`src/rtl/eq_pkg.sv`:
```
// Shared constants for the I2S transmitter.
// SMPL_W          : audio sample width
// CNT_W           : free-running frame counter width (2048 clk per frame)
// SLOTS           : SCLK periods per LRCLK half
// MCLK/SCLK/LRCLK : counter bit indices that drive each output clock
package eq_pkg;
  localparam int SMPL_W    = 24;
  localparam int CNT_W     = 11;
  localparam int SLOTS     = 32;
  localparam int SLOT_W    = $clog2(SLOTS);
  localparam int MCLK_BIT  = 1;
  localparam int SCLK_BIT  = 4;
  localparam int LRCLK_BIT = 10;

  typedef logic [SMPL_W-1:0] smpl_t;
  typedef logic [SLOT_W-1:0] slot_t;
endpackage

```
`src/rtl/i2s_clk_gen.sv`:
```
// Free-running frame counter and the codec clocks derived from it.
// Ports:
//   clk, RST_n      : system clock, async active-low reset
//   mclk_o          : clk/4, bit MCLK_BIT of the counter
//   sclk_o          : clk/32, bit SCLK_BIT of the counter
//   lrclk_o         : clk/2048, bit LRCLK_BIT of the counter (low = left)
//   sclk_fall_o     : high on the cycle whose closing edge makes SCLK fall
//   frame_start_o   : high on the cycle whose closing edge wraps 2047->0
//   nxt_slot_o      : slot index that becomes current after this edge
//   nxt_lr_o        : LRCLK value that becomes current after this edge
module i2s_clk_gen
  import eq_pkg::*;
(
  input  logic  clk,
  input  logic  RST_n,
  output logic  mclk_o,
  output logic  sclk_o,
  output logic  lrclk_o,
  output logic  sclk_fall_o,
  output logic  frame_start_o,
  output slot_t nxt_slot_o,
  output logic  nxt_lr_o
);

  logic [CNT_W-1:0] cnt_q, cnt_d;

  assign cnt_d = cnt_q + CNT_W'(1);

  always_ff @(posedge clk or negedge RST_n) begin
    if (!RST_n) cnt_q <= '0;
    else        cnt_q <= cnt_d;
  end

  // Clocks are taken straight from counter flops so they are glitch-free.
  assign mclk_o  = cnt_q[MCLK_BIT];
  assign sclk_o  = cnt_q[SCLK_BIT];
  assign lrclk_o = cnt_q[LRCLK_BIT];

  assign sclk_fall_o   = (cnt_q[SCLK_BIT:0] == '1);
  assign frame_start_o = (cnt_q == '1);

  // Look-ahead slot/channel so data registered at SCLK fall lands in its slot.
  assign nxt_slot_o = cnt_d[LRCLK_BIT-1:SCLK_BIT+1];
  assign nxt_lr_o   = cnt_d[LRCLK_BIT];

endmodule

```
`src/rtl/i2s_tx.sv`:
```
// I2S transmitter: double-buffered stereo 24-bit samples sent MSB first
// with the standard one-bit delay after each LRCLK transition.
// Ports:
//   clk, RST_n      : 50 MHz system clock, async active-low reset
//   lft_in, rht_in  : signed left/right samples
//   wrt             : one-clk strobe loading both holding registers
//   frm_req         : one-clk pulse when holding data moves into the shifters
//   MCLK/SCLK/LRCLK : codec clocks (clk/4, clk/32, clk/2048)
//   SDin            : serial data, changes only on SCLK falling edges
module i2s_tx
  import eq_pkg::*;
(
  input  logic              clk,
  input  logic              RST_n,
  input  logic [SMPL_W-1:0] lft_in,
  input  logic [SMPL_W-1:0] rht_in,
  input  logic              wrt,
  output logic              frm_req,
  output logic              MCLK,
  output logic              SCLK,
  output logic              LRCLK,
  output logic              SDin
);

  logic  sclk_fall, frame_start, nxt_lr;
  slot_t nxt_slot;

  smpl_t lft_hld_q, rht_hld_q;
  smpl_t lft_shft_q, rht_shft_q;
  logic  sdin_q, frm_req_q;
  logic  data_slot;

  i2s_clk_gen u_clk_gen (
    .clk           (clk),
    .RST_n         (RST_n),
    .mclk_o        (MCLK),
    .sclk_o        (SCLK),
    .lrclk_o       (LRCLK),
    .sclk_fall_o   (sclk_fall),
    .frame_start_o (frame_start),
    .nxt_slot_o    (nxt_slot),
    .nxt_lr_o      (nxt_lr)
  );

  // Slot 0 carries the I2S one-bit delay; slots past the word are padded.
  assign data_slot = (nxt_slot >= slot_t'(1)) && (nxt_slot <= slot_t'(SMPL_W));

  always_ff @(posedge clk or negedge RST_n) begin
    if (!RST_n) begin
      lft_hld_q  <= '0;
      rht_hld_q  <= '0;
      lft_shft_q <= '0;
      rht_shft_q <= '0;
      sdin_q     <= 1'b0;
      frm_req_q  <= 1'b0;
    end else begin
      frm_req_q <= frame_start;
      if (wrt) begin
        lft_hld_q <= lft_in;
        rht_hld_q <= rht_in;
      end
      if (sclk_fall) begin
        if (frame_start) begin
          // A write on this same edge lands in the holding regs only,
          // so the shifters get the previous pair.
          lft_shft_q <= lft_hld_q;
          rht_shft_q <= rht_hld_q;
          sdin_q     <= 1'b0;
        end else if (data_slot) begin
          if (nxt_lr) begin
            sdin_q     <= rht_shft_q[SMPL_W-1];
            rht_shft_q <= {rht_shft_q[SMPL_W-2:0], 1'b0};
          end else begin
            sdin_q     <= lft_shft_q[SMPL_W-1];
            lft_shft_q <= {lft_shft_q[SMPL_W-2:0], 1'b0};
          end
        end else begin
          sdin_q <= 1'b0;
        end
      end
    end
  end

  assign SDin    = sdin_q;
  assign frm_req = frm_req_q;

endmodule

```
`config.mk`:
```
export PLATFORM = asap7
export DESIGN_NAME = i2s_tx
export DESIGN_NICKNAME = d
export VERILOG_FILES = /design/src/rtl/eq_pkg.sv /design/src/rtl/i2s_clk_gen.sv /design/src/rtl/i2s_tx.sv
export SDC_FILE = /design/constraint.sdc
export NUM_CORES = 1
export LEC_CHECK = 0
export BUFFER_PORTS_ARGS = -buffer_cell BUFx2_ASAP7_75t_R
export CORE_MARGIN = 1
export CORE_UTILIZATION = 40
export CORNER = BC
export CTS_CLUSTER_SIZE = 28
export DETAILED_ROUTE_END_ITERATION = 12
export GPL_ROUTABILITY_DRIVEN = 0
export PLACE_DENSITY_LB_ADDON = 0.2
export SLEW_MARGIN = 10
export SYNTH_ARGS = -nofsm -noshare
export SYNTH_HDL_FRONTEND = slang
export SYNTH_HIERARCHICAL = 1
export SYNTH_MINIMUM_KEEP_SIZE = 0
export SYNTH_SLANG_ARGS = --single-unit
```
`constraint.sdc`:
```
# times in ps, capacitances in fF
create_clock -name clk -period 368 [get_ports clk]
set_input_delay 36.8 -clock clk [delete_from_list [all_inputs] [get_ports clk]]
set_output_delay 36.8 -clock clk [all_outputs]
set_load 2 [all_outputs]
```
Word level (Yosys, flattened, before mapping)
Index checks and enable logic that the tools add are counted.
{ "classes": {"n_addsub": 1, "n_lt_le_gt_ge": 2, "eq_ne": 3, "mux": 9, "reduce_logical": 5} }
{ "ops": {"columns": ["operator", "count"], "rows": [
  ["two-way mux 24 bit", 6],
  ["adder 11 x 1 -> 11 bit (second input constant)", 1],
  ["== test 11 bit (second input constant)", 1],
  ["AND reduction 3 bit", 2],
  ["== test 5 bit (second input constant)", 1],
  ["greater-or-equal comparator 5 x 1 -> 1 bit (second input constant)", 1],
  ["less-or-equal comparator 5 bit (second input constant)", 1],
  ["nonzero test 2 bit", 2],
  ["two-way mux 1 bit", 3],
  ["!= test 2 bit (second input constant)", 1],
  ["logical AND 1 bit", 1]
]} }
{ "word_totals": {"register_bits": 109, "input_bits": 51, "out_inout_bits": 5} }

Depth between registers and ports, before layout
Gate-level depths: netlist of the first run.
{ "logic_depth": {"depth_word": 5, "ltp_mapped": 10, "mapped_depth_nobuf": 7} }

Cells and area by module
The synthesis of the first run kept the hierarchy.
{ "modules_own_cells": {"columns": ["module", "n_inst", "cells_each", "area_each_um2", "seq_area_each_um2"], "rows": [
  ["i2s_tx", 1, 449, 70.392, 37.150],
  ["i2s_clk_gen", 1, 42, 7.392, 4.170]
]} }

Worst setup path after synthesis of the first run
No wires, ideal clock.
{ "synth_path": {"kind": "reg-to-reg", "start": "register u_clk_gen.cnt_q[1]", "end": "register rht_shft_q[17]", "setup_ps": 15.3, "t_arrival_ps": 283.9, "required_ps": 352.7, "path_slack_ps": 68.8, "stages_incl_launch_ff": 11, "period_less_slack_ps": 299.2, "cell_sequence": "DFFASRHQNx1 > OR5x1 > OR3x2 > XOR2x2 > BUFx2 > OR5x1 > OA211x2 > BUFx3 > BUFx2 > OR3x1 > OAI21x1"} }
{ "synth_between": {"elab_chain_cells": 5, "word_cells_on_any_way": 10} }
{ "synth_rtl": {"columns": ["item", "line_no", "rtl"], "rows": [
  ["start: declaration", "i2s_clk_gen.sv:25", "logic [CNT_W-1:0] cnt_q, cnt_d;"],
  ["start signal: assignment", "i2s_clk_gen.sv:31", "else cnt_q <= cnt_d;"],
  ["adder 11 x 1 -> 11 bit *", "i2s_clk_gen.sv:27", "assign cnt_d = cnt_q + CNT_W'(1);"],
  ["via u_clk_gen.cnt_d[7]", "i2s_clk_gen.sv:25", null],
  ["greater-or-equal comparator 5 x 1 -> 1 bit / less-or-equal comparator 5 bit (equally long branches)", "i2s_tx.sv:46", "assign data_slot = (nxt_slot >= slot_t'(1)) && (nxt_slot <= slot_t'(SMPL_W));"],
  ["logical AND 1 bit *", "i2s_tx.sv:46", null],
  ["nonzero test 2 bit (no line) *", null, null],
  ["AND reduction 3 bit (no line) *", null, null],
  ["end signal: assignment", "i2s_tx.sv:67", "rht_shft_q <= rht_hld_q;"],
  ["end signal: assignment", "i2s_tx.sv:72", "rht_shft_q <= {rht_shft_q[SMPL_W-2:0], 1'b0};"],
  ["end: declaration", "i2s_tx.sv:29", "smpl_t lft_shft_q, rht_shft_q;"]
]} }
Mark *: on every way through the listed nets, which the timed path passes. The rest lies on a longest branch.
A chain may end at the register's enable or synchronous reset.

Worst setup path in the final report of the first run
{ "layout_path": {"start": "register u_clk_gen.cnt_q[1]", "end": "register rht_shft_q[12]"} }
{ "layout_between": {"elab_chain_cells": 5, "word_cells_on_any_way": 10} }
{ "layout_rtl": {"columns": ["item", "line_no", "rtl"], "rows": [
  ["adder 11 x 1 -> 11 bit *", "i2s_clk_gen.sv:27", null],
  ["via nxt_slot[2]", "i2s_tx.sv:26", "slot_t nxt_slot;"],
  ["greater-or-equal comparator 5 x 1 -> 1 bit / less-or-equal comparator 5 bit (equally long branches)", "i2s_tx.sv:46", null],
  ["logical AND 1 bit *", "i2s_tx.sv:46", null],
  ["nonzero test 2 bit (no line) *", null, null],
  ["AND reduction 3 bit (no line) *", null, null]
]} }
Marked as above.

==> results of run 1 <==
==> worst max path at each step <==
stage / from / end
4_1_cts: u_clk_gen/cnt_q[1] / rht_shft_q[12]
6_report: u_clk_gen/cnt_q[1] / rht_shft_q[12]
3_5_place_dp: u_clk_gen/cnt_q[1] / rht_shft_q[6]
5_1_grt: u_clk_gen/cnt_q[1] / rht_shft_q[2]
3_3_place_gp: u_clk_gen/cnt_q[1] / rht_shft_q[9]
2_1_floorplan: u_clk_gen/cnt_q[1] / rht_shft_q[17]
==> cell families after synthesis <==
kind of cell | after synthesis | share of synthesized area
buffers and inverters | 63 | 0.05455
other | 2 | 0.001125
AND/OR/NAND/NOR | 136 | 0.1569
XOR/XNOR | 8 | 0.01668
AO/OA/AOI/OAI | 173 | 0.2396
flip-flops | 109 | 0.5312
==> registers in the layout, summed over array words and instances (netlist names) <==
| signal | flops |
|---|---|
| SDin | 1 |
| frm_req | 1 |
| lft_hld_q | 24 |
| lft_shft_q | 24 |
| rht_hld_q | 24 |
| rht_shft_q | 24 |
| u_clk_gen/cnt_q | 11 |
==> final cells by class <==
| cell class | count | area share |
|---|---|---|
| Clock buffer | 9 | 0.009872 |
| Sequential cell | 109 | 0.4441 |
| Tie cell | 109 | 0.05124 |
| Timing Repair Buffer | 114 | 0.09276 |
| Tap cell | 102 | 0.03196 |
| Inverter | 21 | 0.009872 |
| Multi-Input combinational cell | 317 | 0.3453 |
| Clock inverter | 7 | 0.01489 |
==> placed cells by master (no fill, tap or decap), drive strengths merged <==
master | Yosys | final
AO21 | 95 | 95
OR5 | 2 | 2
NOR2 | 50 | 50
OR3 | 27 | 27
TIEHI | 2 | 109
OA21 | 11 | 11
OAI21 | 28 | 28
OR2 | 2 | 2
CKINVDC | 0 | 3
AO32 | 1 | 1
XNOR2 | 2 | 2
XOR2 | 6 | 6
NAND2 | 12 | 12
AOI211 | 23 | 23
NOR3 | 1 | 1
AO221 | 1 | 1
OA211 | 2 | 2
OR4 | 3 | 3
AOI21 | 12 | 12
BUF | 42 | 123
DFFASRHQN | 109 | 109
AND2 | 39 | 39
INV | 21 | 25
==> cell usage after synthesis (all sizes together) (3+ instances only) <==
cell type  count  share of area
AOI211        23          0.052
DFFASRHQN    109           0.53
NAND2         12          0.013
BUF           42          0.043
AOI21         12          0.018
AO21          95           0.11
OA21          11          0.014
OR3           27          0.031
INV           21          0.012
NOR2          50          0.057
XOR2           6          0.012
OR4            3         0.0041
AND2          39          0.044
OAI21         28          0.042
==> routing by layer <==
| metal | track usage | wire (um) | up-vias |
|---|---|---|---|
| M1 | - | - | 1922 |
| M6 | 0 | 0 | 0 |
| M2 | 0.1571 | 545 | 2869 |
| M5 | 0.02097 | 44 | 0 |
| M3 | 0.1465 | 702 | 193 |
| M4 | 0.01909 | 78 | 47 |
| M7 | 0 | 0 | - |
==> what timing repair did <==
action,4_1_cts,5_1_grt
setup endpoints to repair,0,0
gates resized for setup,0,0
hold buffers,48,1
hold endpoints to repair,48,1
==> power by group <==
part	leakage, nW	total, mW	switching, mW	internal (mW)
registers	11.7	0.325	0.0142	0.311
clock network	1.33	0.251	0.173	0.0780
logic	29.2	0.0791	0.0419	0.0372
total	42.3	0.655	0.229	0.426
==> critical path: stages, from the launching register on <==
cell and delay (ps):
DFFASRHQNx1 61, OR5x1 47, OR3x2 29, XOR2x2 28
OR5x1 16, OA211x2 48, NOR2x2 62, OAI21x1 22
==> per-stage QoR <==
step | hold slack (ps) | cells | cell area [um2]
final | 4.074 | 788 | 93.05
after global routing | 0.7155 | 788 | 93.05
after CTS | 2.175 | 787 | 92.98
after detailed placement | 39.55 | 723 | 87.17
after global placement | 39.39 | 723 | 87.17
after floorplan | 19.90 | 598 | 82.46
==> flow_summary.yaml, run 1 <==
finish:
  regArea_um2: 41.32
  post-route-util: 0.4869
  nFillCells: 974
  diodes: 0
  syn_to_final_growth_pct: 19.63
  multi_input_area_um2: 32.13
  drive_above_1_share: 0.2857
  layout.nets: 732
clock_tree:
  htree_levels: 3
  cts_setup_buffers: 0
  cts_buffer_depth: 2
  clock-root-buffer: "BUFx4"
  cts_buffers: 9
  cts_tree: "built"
  insertion_delay_ps: 52
  clock-sinks: 109
  clk_pin_slew_ps: 27
die:
  num_rows: 51
  dieArea_um2: 254.2
  start_util: 0.4070
  core_um2: 191.1
  die_w_um: 15.94
  pin_count: 56
  die_y_um: 15.94
setup_path:
  arrival_ps: 374
  r2r_cells: 7
  worst-endpoint-required_ps: 405
  crit_type: "register to register"
  r2r_slack_ps: 31
  crit-reg2reg-capture: "rht_shft_q[12]"
  rr_startpoint: "u_clk_gen/cnt_q[1]"
  critPathLaunchType: "register"
  worstPathMaxFanout: 25
  worstSetupEndpointType: "register"
power_and_ir_drop:
  p_total_mw: 0.6551
  ir_worst_vdd_mv: 2.230
  power_leakage_nw: 42.29
  p_per_area_mw_per_mm2: 7040
synthesis:
  synth_cell_types: 30
  synthArstFlopShare: 1.000
  synth_ff_type: "DFFASRHQNx1"
  seq_area_frac_synth: 0.5312
  syn_inst: 491
  yosysWarningCount: 33
  ys_ff_latch: 109
  syn_area_per_cell_um2: 0.1584
  synth_area_um2: 77.78
run_status:
  status: "finished clean"
sta:
  hold_violations: 0
  slew_violations: 0
  rsz0062_at_grt: "no"
  relSlewSlack: 0.4736
  finalWorstSetupSlack_ps: 31.31
  min_period_over_period: 0.9149
  finalCriticalPeriod_ps: 336.7
  setup_viol: 0
  worst_slew_pin_slew_ps: 168.4
  tns_ps: 0
  clock_skew_ps: 4.584
  fmax_mhz: 2970
detailed_routing:
  dr.pass1.iters: 4
  dr.first_iter.drc_count: 159
  antenna_left: 0
  vias_per_cell: 6.385
  wirelength_um: 1370
  drcViolationCount: 0
  wire_per_inst_um: 1.739
  vias: 5031
placed_design:
  dp_hpwl_um: 885.9
  io_buffer_count: 55
  dp_slack_ps: 37.62
worst_hold_path:
  worstHoldStart: "rht_in[3]"
  hp-class: "input port to register"
  hold-path-endpoint: "rht_hld_q[3]"
  holdPathStages: 3
global_route:
  grt_pass1_vias: 5001
  grt_pass1_wl_um: 2319
  grt_max_degree: 66
  groute.usage.overall: 0.07038
  grt_remaining_overflow: 0
job:
  cap_violations: 0
Power figures use the tool's default switching activity.
==> run 2: changes to the inputs <==
--- a/config.mk
+++ b/config.mk
@@ -5,14 +5,14 @@
 export SDC_FILE = /design/constraint.sdc
 export NUM_CORES = 1
 export LEC_CHECK = 0
-export BUFFER_PORTS_ARGS = -buffer_cell BUFx2_ASAP7_75t_R
 export CORE_MARGIN = 1
 export CORE_UTILIZATION = 40
 export CORNER = BC
-export CTS_CLUSTER_SIZE = 28
 export DETAILED_ROUTE_END_ITERATION = 12
+export DONT_BUFFER_PORTS = 1
 export GPL_ROUTABILITY_DRIVEN = 0
 export PLACE_DENSITY_LB_ADDON = 0.2
+export SETUP_SLACK_MARGIN = 10.0
 export SLEW_MARGIN = 10
 export SYNTH_ARGS = -nofsm -noshare
 export SYNTH_HDL_FRONTEND = slang
==> flow_summary.yaml, run 2 (same netlist as run 1, synthesis figures left out) <==
run_status:
  status: "complete, but fails checks"
  violations: "hold timing"
finish:
  diodes: 0
  layout_common_cells: "DFFASRHQNx1 (109), TIEHIx1 (109), BUFx2 (98)"
  multi_input_area_um2: 32.13
  syn_to_final_growth_pct: 17.88
  nFillCells: 962
  drive_above_1_share: 0.2751
  regArea_um2: 41.32
  instances_no_fill: 778
  layout.nets: 723
die:
  num_rows: 51
  start_util: 0.4070
  dieArea_um2: 254.2
  pin_count: 56
  die_w_um: 15.94
  die_y_um: 15.94
  core_um2: 191.1
setup_path:
  arrival_ps: 370
  worstPathMaxFanout: 25
  r2r_cells: 7
  cp.depth: 7
  crit_family: "simple AND/OR/NAND/NOR gates"
  r2r_slack_ps: 34
  crit_type: "register to register"
  rr_startpoint: "u_clk_gen/cnt_q[1]"
  cp_slowest_cell: "NOR2x2"
  cp_cell_sequence: "OR5x1 > OR3x2 > XOR2x2 > OR5x1 > OA211x2 > NOR2x2 > OAI21x1"
  worstPathBufferInverterCount: 0
  worst-endpoint-required_ps: 404
  crit_path_frequent_cell: "OR5x1"
  worstSetupEndpointType: "register"
  critPathMaxStageDelay_ps: 61
  crit-reg2reg-capture: "rht_shft_q[11]"
  critPathLaunchType: "register"
detailed_routing:
  antenna_left: 0
  wirelength_m2_um: 531
  vias_per_cell: 6.382
  m3_length_um: 707
  drcViolationCount: 0
  wire_per_inst_um: 1.769
  wl_m4_um: 80
  dr.first_iter.drc_count: 86
  wirelength_um: 1376
  dr.pass1.iters: 4
  vias: 4965
clock_tree:
  cts_buffers: 9
  clock-root-buffer: "BUFx4"
  clock-sinks: 109
  htree_levels: 3
  hold_buffers: 99
  clk_pin_slew_ps: 23
  cts_setup_buffers: 0
  cts_tree: "built"
  insertion_delay_ps: 54
  cts_buffer_depth: 2
placed_design:
  io_buffer_count: 0
  dp_hpwl_um: 840.7
  place_inst: 664
  dp_slack_ps: 37.75
power_and_ir_drop:
  power_leakage_nw: 41.31
  p_per_area_mw_per_mm2: 6894
  p_total_mw: 0.6322
  ir_worst_vdd_mv: 1.984
sta:
  slew_violations: 0
  relSlewSlack: 0.3249
  rsz0062_at_grt: "no"
  clock_skew_ps: 5.922
  worst_slew_pin_slew_ps: 216.0
  setup_viol: 0
  tns_ps: 0
  finalWorstSetupSlack_ps: 33.66
  hold_violations: 1
  hold_ws_ps: -0.3690
  min_period_over_period: 0.9085
  fmax_mhz: 2991
  finalCriticalPeriod_ps: 334.3
global_route:
  use_m4: 0.02177
  top_usage_layer: "M3"
  use_m2: 0.1496
  grt_max_degree: 110
  use_m3: 0.1505
  grt_remaining_overflow: 0
  groute.usage.overall: 0.07063
  grt_pass1_vias: 5063
  grt_pass1_wl_um: 2326
worst_hold_path:
  hp-class: "input port to asynchronous set/reset pin"
job:
  cap_violations: 0
run 2: metrics by stage:
stage / utilization / instance area [um2]
final: 0.4798 / 91.69
after global routing: 0.4798 / 91.69
after CTS: 0.4798 / 91.69
after detailed placement: 0.4327 / 82.70
after global placement: 0.4327 / 82.70
after floorplan: - / 82.46
run 2: how the worst max path moves through the flow:
stage / start / end / slack (ps)
after floorplan: u_clk_gen/cnt_q[1] / rht_shft_q[17] / 69
after global placement: u_clk_gen/cnt_q[1] / rht_shft_q[9] / 43
after detailed placement: u_clk_gen/cnt_q[1] / rht_shft_q[8] / 38
after CTS: u_clk_gen/cnt_q[1] / rht_shft_q[2] / 36
after global routing: u_clk_gen/cnt_q[1] / rht_shft_q[11] / 25
final: u_clk_gen/cnt_q[1] / rht_shft_q[11] / 34
run 2: area by class of cell:
class / instances / area share
Tap cell: 102 / 0.03244
Clock buffer: 9 / 0.01002
Timing Repair Buffer: 105 / 0.08618
Multi-Input combinational cell: 317 / 0.3505
Tie cell: 109 / 0.05200
Clock inverter: 6 / 0.008268
Inverter: 21 / 0.01002
Sequential cell: 109 / 0.4506
run 2: where the power goes:
part | leakage (nW) | total, mW | switching [mW] | internal, mW
registers | 11.7 | 0.325 | 0.0143 | 0.311
clock network | 1.11 | 0.229 | 0.158 | 0.0711
logic | 28.5 | 0.0779 | 0.0361 | 0.0418
total | 41.3 | 0.632 | 0.208 | 0.424
run 2: metal layers:
metal / vias to the layer above / part of all wire
M3: 181 / 0.51
M1: 1903 / -
M4: 47 / 0.058
M6: 0 / 0
M5: 0 / 0.041
M2: 2834 / 0.39
M7: - / 0
run 2: worst reg2reg max path: cells and delay by family, from the launching register on:
family	cells	stage delay, ps
and+or+nand+nor	4	155
AOI/OAI and AO/OA	2	76
DFF	1	60
xor gates and xnor gates	1	29
==> run 3: changes to the inputs <==
--- a/config.mk
+++ b/config.mk
@@ -12,6 +12,7 @@
 export DONT_BUFFER_PORTS = 1
 export GPL_ROUTABILITY_DRIVEN = 0
 export PLACE_DENSITY_LB_ADDON = 0.2
+export REMOVE_ABC_BUFFERS = 1
 export SETUP_SLACK_MARGIN = 10.0
 export SLEW_MARGIN = 10
 export SYNTH_ARGS = -nofsm -noshare
==> flow_summary.yaml, run 3 (same netlist as run 1, synthesis figures left out) <==
run_status:
  status: "finished clean"
global_route:
  grt_pass1_vias: 5048
  grt_remaining_overflow: 0
  groute.usage.overall: 0.06992
  grt_max_degree: 110
  grt_pass1_wl_um: 2307
sta:
  setup_viol: 0
  rsz0062_at_grt: "no"
  fmax_mhz: 2945
  hold_violations: 0
  relSlewSlack: 0.4898
  finalWorstSetupSlack_ps: 28.48
  min_period_over_period: 0.9226
  slew_violations: 0
  finalCriticalPeriod_ps: 339.5
  worst_slew_pin_slew_ps: 163.3
  clock_skew_ps: 3.483
finish:
  layout.nets: 722
  syn_to_final_growth_pct: 17.86
  instances_no_fill: 778
  multi_input_area_um2: 32.13
  post-route-util: 0.4797
  drive_above_1_share: 0.2751
  layout_common_cells: "DFFASRHQNx1 (109), TIEHIx1 (109), BUFx2 (101)"
  fin_area_um2: 91.68
  regArea_um2: 41.32
  diodes: 0
  nFillCells: 1012
detailed_routing:
  m3_length_um: 659
  antenna_left: 0
  wirelength_um: 1353
  vias_per_cell: 6.442
  wl_m4_um: 84
  wirelength_m2_um: 558
  wire_per_inst_um: 1.739
  dr.first_iter.drc_count: 151
  drcViolationCount: 0
  vias: 5012
  dr.pass1.iters: 4
die:
  core_um2: 191.1
  pin_count: 56
  start_util: 0.4070
  die_y_um: 15.94
  num_rows: 51
  die_w_um: 15.94
  dieArea_um2: 254.2
worst_hold_path:
  hp-class: "input port to register"
  holdPathStages: 2
  worstHoldStart: "wrt"
  hold-path-endpoint: "lft_hld_q[11]"
setup_path:
  crit-reg2reg-capture: "rht_shft_q[14]"
  critPathLaunchType: "register"
  worstPathMaxFanout: 25
  arrival_ps: 374
  worst-endpoint-required_ps: 403
  rr_startpoint: "u_clk_gen/cnt_q[1]"
  r2r_cells: 7
  r2r_slack_ps: 28
  worstSetupEndpointType: "register"
  crit_type: "register to register"
clock_tree:
  clock-root-buffer: "BUFx4"
  clk_pin_slew_ps: 22
  htree_levels: 3
  insertion_delay_ps: 49
  cts_tree: "built"
  cts_setup_buffers: 0
  cts_buffers: 9
  cts_buffer_depth: 2
  clock-sinks: 109
placed_design:
  postPlaceCellArea_um2: 82.64
  io_buffer_count: 0
  dp_slack_ps: 37.45
  place_inst: 664
  dp_hpwl_um: 797.8
power_and_ir_drop:
  swShare: 0.2876
  power.switching_mw: 0.1888
  p_comb_frac: 0.118
  p_per_area_mw_per_mm2: 7163
  share_seq_of_total_power: 0.495
  ir_worst_vdd_mv: 2.179
  p_clk_frac: 0.387
  p_int_mw: 0.4678
  power_leakage_nw: 41.51
  p_total_mw: 0.6567
job:
  cap_violations: 0
-- run 3: cell types whose count changed in the layout (fill, tap and decap cells not counted) --
cell          previous run  this run
BUFx2                   98       101
BUFx12                   0         1
INVx3                    2         0
CKINVDCx5p33             1         0
INVx5                    2         0
BUFx3                    5         6
INVx4                    1         0
BUFx8                    1         3
BUFx6f                   1         0
-- run 3: worst max path at each step --
stage                        from             end  slack [ps]  cells after the start
2_1_floorplan  u_clk_gen/cnt_q[0]  rht_shft_q[10]         -64                      6
3_3_place_gp   u_clk_gen/cnt_q[1]  rht_shft_q[15]          42                      7
3_5_place_dp   u_clk_gen/cnt_q[1]  rht_shft_q[18]          37                      7
4_1_cts        u_clk_gen/cnt_q[1]  rht_shft_q[15]          33                      7
5_1_grt        u_clk_gen/cnt_q[1]   rht_shft_q[9]          20                      7
6_report       u_clk_gen/cnt_q[1]  rht_shft_q[14]          28                      7
-- run 3: critical path: stages, from the launching register on --
cell and delay (ps):
DFFASRHQNx1 59, OR5x1 48, OR3x2 29, XOR2x2 29, OR5x1 16, OA211x2 47, NOR2x2 62, OAI21x1 22
-- run 3: cell type report --
cell class | instances | area share
multi-input cells | 317 | 0.3505
inverters | 21 | 0.01002
clock buffers | 16 | 0.01956
well taps | 102 | 0.03244
repair buffers | 104 | 0.08476
tie cells | 109 | 0.05200
flip-flops and latches | 109 | 0.4507
-- run 3: repair_timing --
action / in CTS / in global routing
endpoints found under the hold margin: 157 / 8
hold buffers: 97 / 1
setup endpoints to repair: 0 / 0
-- run 3: power by group through the flow --
stage	Sequential [mW]	Combinational, mW	Clock (mW)
after global placement	0.334	0.0358	0
after detailed placement	0.334	0.0360	0
final	0.325	0.0773	0.254
after CTS	0.325	0.0763	0.260
after floorplan	0.332	0.0350	0
after global routing	0.326	0.0822	0.271
-- run 3: routing by layer --
layer | track usage | share of wire | vias up
M1 | - | - | 1903
M2 | 0.1663 | 0.41 | 2866
M3 | 0.1367 | 0.49 | 200
M4 | 0.01515 | 0.062 | 43
M5 | 0.02523 | 0.038 | 0
M6 | 0 | 0 | 0
M7 | 0 | 0 | -
-- run 3: through the flow --
step	hold slack, ps	TNS, ps
3_5_place_dp	27.78	0
2_1_floorplan	19.90	-2624
5_1_grt	1.847	0
3_3_place_gp	27.82	0
6_report	1.840	0
4_1_cts	0.2734	0
